### src/rtl/mod_n_counter.sv
// Modulo-N counter. It counts up or down, and it can do a parallel load.
// At the bounds it either wraps or saturates.
// tc_o is combinational so that it can drive the enable of the next stage in a cascade.
module mod_n_counter #(
  parameter int N        = 5,
  parameter bit SATURATE = 1'b0,
  parameter int INIT     = 0,
  localparam int W       = (N > 1) ? $clog2(N) : 1
) (
  input  logic         clk_i,
  input  logic         rst_ni,
  input  logic         clear_i,
  input  logic         en_i,
  input  logic         up_i,
  input  logic         load_i,
  input  logic [W-1:0] load_val_i,
  output logic [W-1:0] count_o,
  output logic         tc_o,
  output logic         wrap_o,
  output logic         err_o
);

  localparam logic [W-1:0] MAX_V  = W'(N - 1);
  localparam logic [W-1:0] INIT_V = W'(INIT);
  // The range check is one bit wider, so it is exact when N is a power of two.
  localparam logic [W:0]   N_EXT  = (W + 1)'(N);

  logic         at_max, at_min, at_bound, load_ok;
  logic [W-1:0] count_nxt;
  logic         wrap_nxt, err_nxt;

  assign at_max   = (count_o == MAX_V);
  assign at_min   = (count_o == '0);
  assign at_bound = up_i ? at_max : at_min;
  assign load_ok  = ({1'b0, load_val_i} < N_EXT);
  assign tc_o     = en_i & at_bound;

  // Next-state selection. Priority order is clear, then load, then enable, then hold.
  // The bounds are compared explicitly, so the counter never depends on W-bit overflow.
  always_comb begin
    count_nxt = count_o;
    wrap_nxt  = 1'b0;
    err_nxt   = err_o;
    if (clear_i) begin
      count_nxt = INIT_V;
      err_nxt   = 1'b0;
    end else if (load_i) begin
      if (load_ok) begin
        count_nxt = load_val_i;
      end else begin
        count_nxt = MAX_V;
        err_nxt   = 1'b1;
      end
    end else if (en_i) begin
      if (up_i) begin
        if (at_max) begin
          count_nxt = SATURATE ? MAX_V : '0;
          wrap_nxt  = !SATURATE;
        end else begin
          count_nxt = count_o + 1'b1;
        end
      end else begin
        if (at_min) begin
          count_nxt = SATURATE ? '0 : MAX_V;
          wrap_nxt  = !SATURATE;
        end else begin
          count_nxt = count_o - 1'b1;
        end
      end
    end
  end

  // State registers. Reset is asynchronous and returns the counter to INIT.
  always_ff @(posedge clk_i or negedge rst_ni) begin
    if (!rst_ni) begin
      count_o <= INIT_V;
      wrap_o  <= 1'b0;
      err_o   <= 1'b0;
    end else begin
      count_o <= count_nxt;
      wrap_o  <= wrap_nxt;
      err_o   <= err_nxt;
    end
  end

endmodule

### config.mk
export PLATFORM = asap7
export DESIGN_NAME = mod_n_counter
export DESIGN_NICKNAME = d
export VERILOG_FILES = /design/src/rtl/mod_n_counter.sv
export SDC_FILE = /design/constraint.sdc
export NUM_CORES = 1
export LEC_CHECK = 0
export ABC_CLOCK_PERIOD_IN_PS = 290
export CELL_PAD_IN_SITES_DETAIL_PLACEMENT = 1
export CELL_PAD_IN_SITES_GLOBAL_PLACEMENT = 2
export CORE_MARGIN = 1
export CORE_UTILIZATION = 31
export CORNER = WC
export DETAILED_ROUTE_END_ITERATION = 16
export DONT_BUFFER_PORTS = 1
export PLACE_DENSITY_LB_ADDON = 0.1
export SKIP_CTS_REPAIR_TIMING = 1
export SLEW_MARGIN = 20
export SYNTH_ARGS = -nofsm -noshare
export SYNTH_HDL_FRONTEND = slang
export SYNTH_SLANG_ARGS = --single-unit
### constraint.sdc
# times in ps, capacitances in fF
create_clock -name clk_i -period 290 [get_ports clk_i]
set_input_delay 29 -clock clk_i [delete_from_list [all_inputs] [get_ports clk_i]]
set_output_delay 29 -clock clk_i [all_outputs]
set_load 2 [all_outputs]
==> results.md, run 1 <==
* Required @ worst endpoint at about 260 ps
* Number of endpoints failing setup at the final stage at 5
* Number of violations of the max-capacitance limit at 0
* Fraction of synthesized cell area in xor and xnor cells at 0.09264
* RSZ-0062 raised after global routing: yes
* Number of vias in the routed layout at roughly 470
* Final Hold Slack at 0.2097 ps
* Placed cells at just over 80
* Count of mapped cells out of synthesis at 43
* Violations in the final reports: negative setup slack
* Relative slew margins at 0.7992
* GPL Wtd Cong at between 0.4 and 0.5
* Num ports at 15
* Overall track demand over capacity in global routing at 0.04236
* Sequential area share after synthesis at 0.3542
* Fin crit period at 317.3 ps
* Placed Instance Area at 6.911 sq um
* Critical path startpoint category: register
* Number of buffers inserted during clock tree synthesis at 3
* Critical-path cell with the highest stage delay: DFFASRHQNx1
* Total power of the final layout at about 0.055 mW
* PwrDens at 6691 nW/um^2
* Delay of the slowest critical-path stage at roughly 94 ps
* Ordered cell list for the critical path: XOR2x1 -> AND2x2 -> AND3x2 -> BUFx6f
* Most numerous cell types in the synthesized netlist: 7 x INVx1, 5 x AO32x1, 5 x DFFASRHQNx1, 4 x AO21x1, 4 x OA21x2
* Post-route setup slack at -27.29 ps
* Worst setup startpoint: count_o[2]
* Worst-path maximum fanout at 2
* Most common cell in the synthesized netlist: INVx1
* Fraction of the mapped netlist area in compound gates at 0.2943
* Mean instance size in the synthesized netlist at approximately 0.12 sq um
* Layout Cells excl Fill at 96
* Post-Layout Inst Area at 8.165 sq um
* H-tree levels at 1
* Maximum clock frequency at roughly 3.2 GHz
* Total of warnings raised by yosys at 1
* Data arrival time of the critical path at around 290 ps
* Clock root buffer: BUFx2
* Average wire per cell in the routed design at 1.313 um
* Ratio of cells with drive above 1 in the final layout at 0.5606
* Top cell type's share of synthesized area at 0.3542
* Start point of the worst hold path: clear_i
* Routing layer with the top usage in global route: M3
* Simple-gate share of the synthesized area at 0.1253
* Placement Setup Slack at -16.37 ps
* Post-detailed-placement half-perimeter wirelength at between 100 and 150 um
* Total iterations of the first detailed-routing run at 2
* M3 Track Usage GR at 0.08742
* Layout overhead on the synthesized area at 52.58%
* Final ANT Viol Nets at 0
* Initial standard-cell utilization of the core at 0.3219
* Dominant combinational cell family by area after synthesis: compound AO/OA/AOI/OAI gates
* Ratio of routed vias to standard cells at between 4 and 5
* Biggest area contributors in the synthesized netlist: DFFASRHQNx1 35%, AO32x1 11%, OA21x2 7.6%, AO21x1 6.5%, XNOR2x2 6.0%
* Largest net degree at the start of global routing at 7
* Clock edge transition at the registers on the reported setup and hold paths at around 17 ps
* Synth cell types at 17
* CTS tree: built
* Maximum vdd drop at approximately 2300 uV
* Critical path class: register to output pin
* Cell accounting for the most synthesized area: DFFASRHQNx1
* Routing usage on M2 at 0.06974
* Core region area at 16.62 sq um
* Number of global-route vias before repair at approximately 460
* Max-slew violation count at 0
* Cell Rows at 15
* Number of clock sinks at 5
* Run status: finished, violations left
* Number of endpoints with negative hold slack in the final report at 0
* Startpoint of the most critical register-to-register path: count_o[2]
* DRC violation count after routing at 0
* Async set or reset register ratio after synthesis at 1.000
* M4 track demand over resource at 0.03546
* Die Y-Extent at approximately 6.2 um
* DRT iter0 DRCs at 9
* Detailed Route WL at 126 um
* Clock latency of the later-clocked register in the worst-skew pair at 52 ps
* Longest Clk Path Bufs at 2
* Final clock skew at 2.897 ps
* Post-layout nets at 76
* Diode count at 0
* Type of element capturing the critical path: output pin
* Synthesized-area fraction occupied by adder cells at 0
* Setup TNS at -114.8 ps
* Leakage power at 93.07 nW
* Die W at just over 6 um
* Crit share post-route at 1.094
* Actual transition at the worst max-transition pin at roughly 64 ps
* Post-Route Utilization at 0.4912
* Combined area of all synthesized cells at about 5.4 sq um
* Seq cells post-synth at 5
* Most common flop cell mapped by yosys: DFFASRHQNx1
* Overflow left after global routing at 0
* Class of the worst hold path: primary input to register
* Full die area at about 38 sq um
* Number of port buffers at 0
* First-pass GRT wire length at about 190 um
* Number of filler instances in the final layout at between 100 and 150
-- logic make-up (layout without fill, tap and decap cells) --
logic type	count (synthesis)	after routing
compound gates	15	15
xor+xnor	3	3
buf+inv	12	31
flops	5	5
other cells	1	5
simple gates	7	7
-- routing by layer --
layer	share of wire	routed length [um]
M2	0.32	40
M3	0.51	64
M4	0.13	17
M5	0.032	4
M6	0	0
M7	0	0
-- cell type report --
cell class,instances,area (sq um),area share
tie,5,0.2187,0.02679
multi-input combinational,25,2.756,0.3375
timing repair buffer,17,1.589,0.1946
inverter,10,0.5395,0.06607
sequential,5,1.895,0.2321
clock buffer,4,0.2916,0.03571
tap,30,0.8748,0.1071
-- registers in the layout (all words and copies together), names as in the netlist --
register and cells:
wrap_o 1, err_o 1, count_o 3
-- worst paths after layout --
kind | to | slack (ps) | cells after the start
min | count_o[1] | 0.2 | 2
max reg2reg | count_o[0] | -26 | 6
min in group asynchronous | wrap_o | 15 | 3
max | tc_o | -27 | 4
max in group asynchronous | count_o[1] | 258 | 3
min reg2reg | err_o | 119 | 2
-- cells in the final DEF, fill, tap and decap left out, drive strengths merged --
cell	synthesis	final
AO32	5	5
OA21	4	4
AO21	4	4
AND2	3	3
AND3	2	2
INV	10	10
XNOR2	2	2
DFFASRHQN	5	5
OA211	2	2
XOR2	1	1
BUF	2	21
TIEHI	1	5
NOR2	2	2
-- worst max-delay path: cells and delay by family (launching register included) --
family | cells | cell delay, ps
flops | 1 | 94
simple gates | 2 | 78
xor+xnor | 1 | 37
buf+inv | 1 | 27
-- power by group --
group	internal [mW]	switching [mW]	leakage (nW)
Sequential	0.0122	0.000829	10.0
Combinational	0.0149	0.00948	79.3
Clock	0.0107	0.00635	3.77
Total	0.0379	0.0167	93.1
Note: power is estimated with default switching activity, not from simulation.
==> inputs of run 2 (changes only) <==
--- a/config.mk
+++ b/config.mk
@@ -14,6 +14,7 @@
 export DETAILED_ROUTE_END_ITERATION = 16
 export DONT_BUFFER_PORTS = 1
 export PLACE_DENSITY_LB_ADDON = 0.1
+export REMOVE_ABC_BUFFERS = 1
 export SKIP_CTS_REPAIR_TIMING = 1
 export SLEW_MARGIN = 20
 export SYNTH_ARGS = -nofsm -noshare
==> run 2 against run 1 <==
Compared with the run above: global-route usage is 0.33 points higher; register-to-register slack worse by 12 ps; maximum frequency is 4.1% lower; clock power hardly changed; the flow still finishes with violations (negative setup slack); non-clock buffer count is 2 lower; cell count is 2.1% lower; via count is 0.65% lower; critical path type unchanged; combinational power is 16% lower.
==> results.md, run 2 (synthesis gave the netlist of run 1 again) <==
* Flip-flop and latch area at 1.895 sq um (unchanged)
* DRC violation count after routing at 0 (unchanged)
* Final clock skew at 2.475 ps (was 2.897 ps)
* Multi-input gate area at 2.741 sq um (was 2.756 sq um)
* Number of violations of the max-capacitance limit at 0 (unchanged)
* Leakage power at 79.05 nW (was 93.07 nW)
* Number of vias in the routed layout at 462 (was 465)
* Class of the worst hold path: primary input to register (unchanged)
* Placed Instance Area at 6.911 sq um (unchanged)
* Num ports at 15 (unchanged)
* Number of buffers inserted during clock tree synthesis at 3 (unchanged)
* GPL Wtd Cong at 0.4973 (was 0.4583)
* Post-route setup slack at -41.00 ps (was -27.29 ps)
* Largest register FFs at 3 (unchanged)
* Critical path class: register to output pin (unchanged)
* Post-layout nets at 74 (was 76)
* Die Y-Extent at 6.154 um (unchanged)
* Ratio of routed vias to standard cells at 4.915 (was 4.844)
* PwrDens at 6558 nW/um^2 (was 6691 nW/um^2)
* Type of element capturing the critical path: output pin (unchanged)
* Number of endpoints with negative hold slack in the final report at 0 (unchanged)
* Detailed Route WL at 126 um (unchanged)
* Full die area at 37.87 sq um (unchanged)
* Clock latency of the later-clocked register in the worst-skew pair at 52 ps (about the same)
* Number of filler instances in the final layout at 125 (was 123)
* Number of port buffers at 0 (unchanged)
* Ratio of cells with drive above 1 in the final layout at 0.5156 (was 0.5606)
* Required @ worst endpoint at 261 ps (about the same)
* First-pass GRT wire length at 193 um (was 188 um)
* Crit share post-route at 1.141 (was 1.094)
* DRT iter0 DRCs at 3 (was 9)
* M3 Track Usage GR at 0.08385 (was 0.08742)
* Top library cells by usage in the layout, fill and taps aside: 16 x BUFx2, 7 x INVx1, 5 x AO32x1, 5 x DFFASRHQNx1, 5 x TIEHIx1 (was 13 x BUFx2, 6 x INVx1, 5 x AO32x1, 5 x DFFASRHQNx1, 5 x TIEHIx1)
* Actual transition at the worst max-transition pin at 66.27 ps (was 64.26 ps)
* Cell Rows at 15 (unchanged)
* Maximum vdd drop at 1346 uV (was 2317 uV)
* Core region area at 16.62 sq um (unchanged)
* M4 track demand over resource at 0.03191 (was 0.03546)
* Clock root buffer: BUFx2 (unchanged)
* Max-slew violation count at 0 (unchanged)
* Routing layer with the top usage in global route: M3 (unchanged)
* Post-detailed-placement half-perimeter wirelength at 108.4 um (was 103.7 um)
* Fin crit period at 331.0 ps (was 317.3 ps)
* Leading cell type in the layout, fill and taps excluded: BUFx2 (unchanged)
* Top reg by flops: count_o (unchanged)
* Number of global-route vias before repair at 473 (was 455)
* Critical path startpoint category: register (unchanged)
* Clock edge transition at the registers on the reported setup and hold paths at 18 ps (was 17 ps)
* Maximum clock frequency at 3.021 GHz (was 3.152 GHz)
* Die W at 6.154 um (unchanged)
* Relative slew margins at 0.7929 (was 0.7992)
* CTS tree: built (unchanged)
* Longest Clk Path Bufs at 2 (unchanged)
* Run status: finished, violations left (unchanged)
* Largest net degree at the start of global routing at 7 (unchanged)
* Average wire per cell in the routed design at 1.340 um (was 1.313 um)
* Diode count at 0 (unchanged)
* Routing usage on M2 at 0.07626 (was 0.06974)
* Setup TNS at -140.0 ps (was -114.8 ps)
* Worst-path maximum fanout at 3 (was 2)
* Layout overhead on the synthesized area at 44.41% (was 52.58%)
* H-tree levels at 1 (unchanged)
* Data arrival time of the critical path at 302 ps (was 288 ps)
* Violations in the final reports: negative setup slack (unchanged)
* Number of clock sinks at 5 (unchanged)
* Initial standard-cell utilization of the core at 0.3219 (unchanged)
* Post-Layout Inst Area at 7.727 sq um (was 8.165 sq um)
* Overall track demand over capacity in global routing at 0.04566 (was 0.04236)
* RSZ-0062 raised after global routing: yes (unchanged)
* Number of endpoints failing setup at the final stage at 5 (unchanged)
* Regs by FF count: count_o x3, err_o x1, wrap_o x1 (unchanged)
* Total iterations of the first detailed-routing run at 2 (unchanged)
* Final ANT Viol Nets at 0 (unchanged)
* Overflow left after global routing at 0 (unchanged)
==> run 2: cell types whose count changed in the layout (fill, tap and decap cells not counted), sizes merged <==
cell	previous run	this run
BUF	21	19
==> run 2: worst max-delay path, stage by stage, from the launching register on <==
cell and delay [ps]:
DFFASRHQNx1 106, XOR2x1 48, AND2x2 36, AND3x1 28, BUFx3 31
==> run 2: power breakdown <==
group | switching (mW) | total (mW) | internal, mW | leakage [nW]
combinational | 0.00871 | 0.0205 | 0.0118 | 65.3
sequential | 0.000957 | 0.0132 | 0.0122 | 10.0
clock | 0.00625 | 0.0170 | 0.0107 | 3.77
==> run 2: final timing paths <==
| kind | from | end | slack, ps | cells after the start |
|---|---|---|---|---|
| max in group asynchronous | rst_ni | count_o[0] | 258 | 3 |
| min reg2reg | err_o | err_o | 122 | 2 |
| max | count_o[2] | tc_o | -41 | 4 |
| min | clear_i | wrap_o | 3 | 2 |
| min in group asynchronous | rst_ni | count_o[2] | 16 | 3 |
| max reg2reg | count_o[2] | count_o[1] | -38 | 6 |
==> run 2: metal layers <==
metal | up-vias | part of all wire | wire [um]
M7 | - | 0 | 0
M6 | 0 | 0 | 0
M5 | 0 | 0.079 | 10
M4 | 11 | 0.13 | 16
M3 | 31 | 0.47 | 59
M2 | 240 | 0.32 | 40
M1 | 180 | - | -
==> run 2: final cells by class <==
type	count	share of cell area
multi-input combinational	25	0.3547
sequential	5	0.2453
timing repair buffer	15	0.1547
tap	30	0.1132
inverter	10	0.06604
clock buffer	4	0.03774
tie	5	0.02830
==> run 2: per-stage QoR <==
stage	worst slack, ps	instances	hold WS, ps	util	total power, mW
finish	-41.00	94	3.322	0.4649	0.05068
global route	-51.90	94	0.8575	0.4649	0.05320
CTS	-53.42	87	-57.85	0.4333	0.04919
detailed placement	-21.17	83	0.8928	0.4158	0.03197
global placement	-15.19	83	0.8906	0.4158	0.03152
floorplan	-17.00	45	0.7522	-	0.02667
==> inputs of run 3 (changes only) <==
--- a/config.mk
+++ b/config.mk
@@ -15,6 +15,7 @@
 export DONT_BUFFER_PORTS = 1
 export PLACE_DENSITY_LB_ADDON = 0.1
 export REMOVE_ABC_BUFFERS = 1
+export SETUP_SLACK_MARGIN = 50.0
 export SKIP_CTS_REPAIR_TIMING = 1
 export SLEW_MARGIN = 20
 export SYNTH_ARGS = -nofsm -noshare
==> run 3 against run 2 <==
Compared with the run above: combinational power rose by 2%; critical endpoint unchanged; sequential power barely moved; flip-flop and latch count did not move; routed wire length up 0.79%; sequential share of layout area is 0.23 points lower; hold slack better by 0.094 ps; largest cell class unchanged; the flow still finishes with violations (negative setup slack).
==> results.md, run 3 (synthesis gave the netlist of run 1 again) <==
* Ratio of cells with drive above 1 in the final layout at 0.5156 (unchanged)
* Data arrival time of the critical path at 302 ps (about the same)
* Final clock skew at 2.475 ps (about the same)
* GPL Wtd Cong at 0.4973 (unchanged)
* Number of clock sinks at 5 (unchanged)
* Core region area at 16.62 sq um (unchanged)
* Critical-path cell with the highest stage delay: DFFASRHQNx1 (unchanged)
* Worst hold stages at 2 (unchanged)
* Number of buffers and inverters on the critical path at 1 (unchanged)
* Top library cells by usage in the layout, fill and taps aside: 15 x BUFx2, 7 x INVx1, 5 x AO32x1, 5 x DFFASRHQNx1, 5 x TIEHIx1 (was 16 x BUFx2, 7 x INVx1, 5 x AO32x1, 5 x DFFASRHQNx1, 5 x TIEHIx1)
* Ordered cell list for the critical path: XOR2x1 -> AND2x2 -> AND3x1 -> BUFx3 (unchanged)
* Num ports at 15 (unchanged)
* Number of violations of the max-capacitance limit at 0 (unchanged)
* Number of filler instances in the final layout at 124 (was 125)
* Ratio of routed vias to standard cells at 4.947 (was 4.915)
* Routed wire length on M4 at 15 um (was 16 um)
* Number of endpoints failing setup at the final stage at 5 (unchanged)
* Placed cells at 83 (unchanged)
* Clock root buffer: BUFx2 (unchanged)
* Leakage power at 82.40 nW (was 79.05 nW)
* Actual transition at the worst max-transition pin at 67.69 ps (was 66.27 ps)
* Violations in the final reports: negative setup slack (unchanged)
* Final Hold Slack at 3.416 ps (was 3.322 ps)
* M3 Routed Length at 60 um (was 59 um)
* H-tree levels at 1 (unchanged)
* Critical path class: register to output pin (unchanged)
* Post-layout nets at 74 (unchanged)
* Longest Clk Path Bufs at 2 (unchanged)
* Diode count at 0 (unchanged)
* Maximum clock frequency at 3.020 GHz (was 3.021 GHz)
* Number of buffers inserted during clock tree synthesis at 3 (unchanged)
* Number of vias in the routed layout at 465 (was 462)
* Layout Cells excl Fill at 94 (unchanged)
* Largest delay contributor family on the critical path: flip-flops (unchanged)
* Leading cell type in the layout, fill and taps excluded: BUFx2 (unchanged)
* RSZ-0062 raised after global routing: yes (unchanged)
* Crit share post-route at 1.142 (was 1.141)
* Max-slew violation count at 0 (unchanged)
* Full die area at 37.87 sq um (unchanged)
* Post-route setup slack at -41.08 ps (was -41.00 ps)
* Layout overhead on the synthesized area at 45.77% (was 44.41%)
* Required @ worst endpoint at 261 ps (about the same)
* Critical path startpoint category: register (unchanged)
* Final ANT Viol Nets at 0 (unchanged)
* Detailed Route WL at 127 um (was 126 um)
* Average wire per cell in the routed design at 1.351 um (was 1.340 um)
* Delay of the slowest critical-path stage at 106 ps (about the same)
* Overflow left after global routing at 0 (unchanged)
* Cell depth of the worst flop-to-flop path at 6 (unchanged)
* Number of port buffers at 0 (unchanged)
* Largest net degree at the start of global routing at 7 (unchanged)
* Initial standard-cell utilization of the core at 0.3219 (unchanged)
* Post-detailed-placement half-perimeter wirelength at 108.4 um (unchanged)
* Cell Rows at 15 (unchanged)
* CTS tree: built (unchanged)
* Type of element capturing the critical path: output pin (unchanged)
* Instance count on the critical path at 4 (unchanged)
* Overall track demand over capacity in global routing at 0.04566 (unchanged)
* Relative slew margins at 0.7885 (was 0.7929)
* Largest register FFs at 3 (unchanged)
* First-pass GRT wire length at 193 um (unchanged)
* DRC violation count after routing at 0 (unchanged)
* Number of global-route vias before repair at 473 (unchanged)
* Maximum vdd drop at 1356 uV (was 1346 uV)
* PwrDens at 6557 nW/um^2 (was 6558 nW/um^2)
* Fin crit period at 331.1 ps (was 331.0 ps)
* Clock latency of the later-clocked register in the worst-skew pair at 52 ps (about the same)
* Clock edge transition at the registers on the reported setup and hold paths at 18 ps (about the same)
* Post-Route Utilization at 0.4693 (was 0.4649)
* DRT iter0 DRCs at 6 (was 3)
* Max Used Layer: M5 (unchanged)
* Total iterations of the first detailed-routing run at 2 (unchanged)
* Die W at 6.154 um (unchanged)
* Top reg by flops: count_o (unchanged)
* Die Y-Extent at 6.154 um (unchanged)
* Class of the worst hold path: primary input to register (unchanged)
* Worst-path maximum fanout at 3 (unchanged)
* Routed length on M2 at 41 um (was 40 um)
* Regs by FF count: count_o x3, err_o x1, wrap_o x1 (unchanged)
* Number of endpoints with negative hold slack in the final report at 0 (unchanged)
* Run status: finished, violations left (unchanged)
==> run 3: cell types whose count changed in the layout (fill, tap and decap cells not counted) <==
| cell | change |
|---|---|
| BUFx6f | +1 |
| BUFx2 | -1 |
==> run 3: per-stage QoR <==
step           total power, mW  setup WS, ps  setup TNS (ps)  instance area (sq um)
3_5_place_dp           0.03197        -21.17          -46.02                  6.911
6_report               0.05115        -41.08          -140.2                  7.800
3_3_place_gp           0.03152        -15.19          -27.38                  6.911
2_1_floorplan          0.02667        -17.00          -50.71                  5.365
4_1_cts                0.04919        -53.42          -102.4                  7.203
5_1_grt                0.05366        -51.90          -184.1                  7.800
==> run 3: path summary, 6_finish.rpt <==
kind / to / start / slack [ps]
min in group asynchronous: count_o[2] / rst_ni / 16
max: tc_o / count_o[2] / -41
max reg2reg: count_o[1] / count_o[2] / -38
min: wrap_o / clear_i / 3
min reg2reg: err_o / err_o / 122
max in group asynchronous: count_o[0] / rst_ni / 258
==> run 3: layout make-up <==
class | count | area, sq um | area share
well taps | 30 | 0.8748 | 0.1121
inverters | 10 | 0.5103 | 0.06542
tie cells | 5 | 0.2187 | 0.02804
multi-input cells | 25 | 2.741 | 0.3514
flip-flops and latches | 5 | 1.895 | 0.2430
clock buffers | 4 | 0.2916 | 0.03738
repair buffers | 15 | 1.268 | 0.1626
==> run 3: report_power, final <==
part	switching (mW)	leakage, nW	internal (mW)
logic	0.00878	68.6	0.0121
clock network	0.00625	3.77	0.0107
registers	0.000964	10.0	0.0122
==> run 3: layer usage <==
metal,global-route usage,vias up
M7,0,-
M6,0,0
M5,0.03641,0
M4,0.03191,11
M3,0.08385,29
M2,0.07626,245
M1,-,180
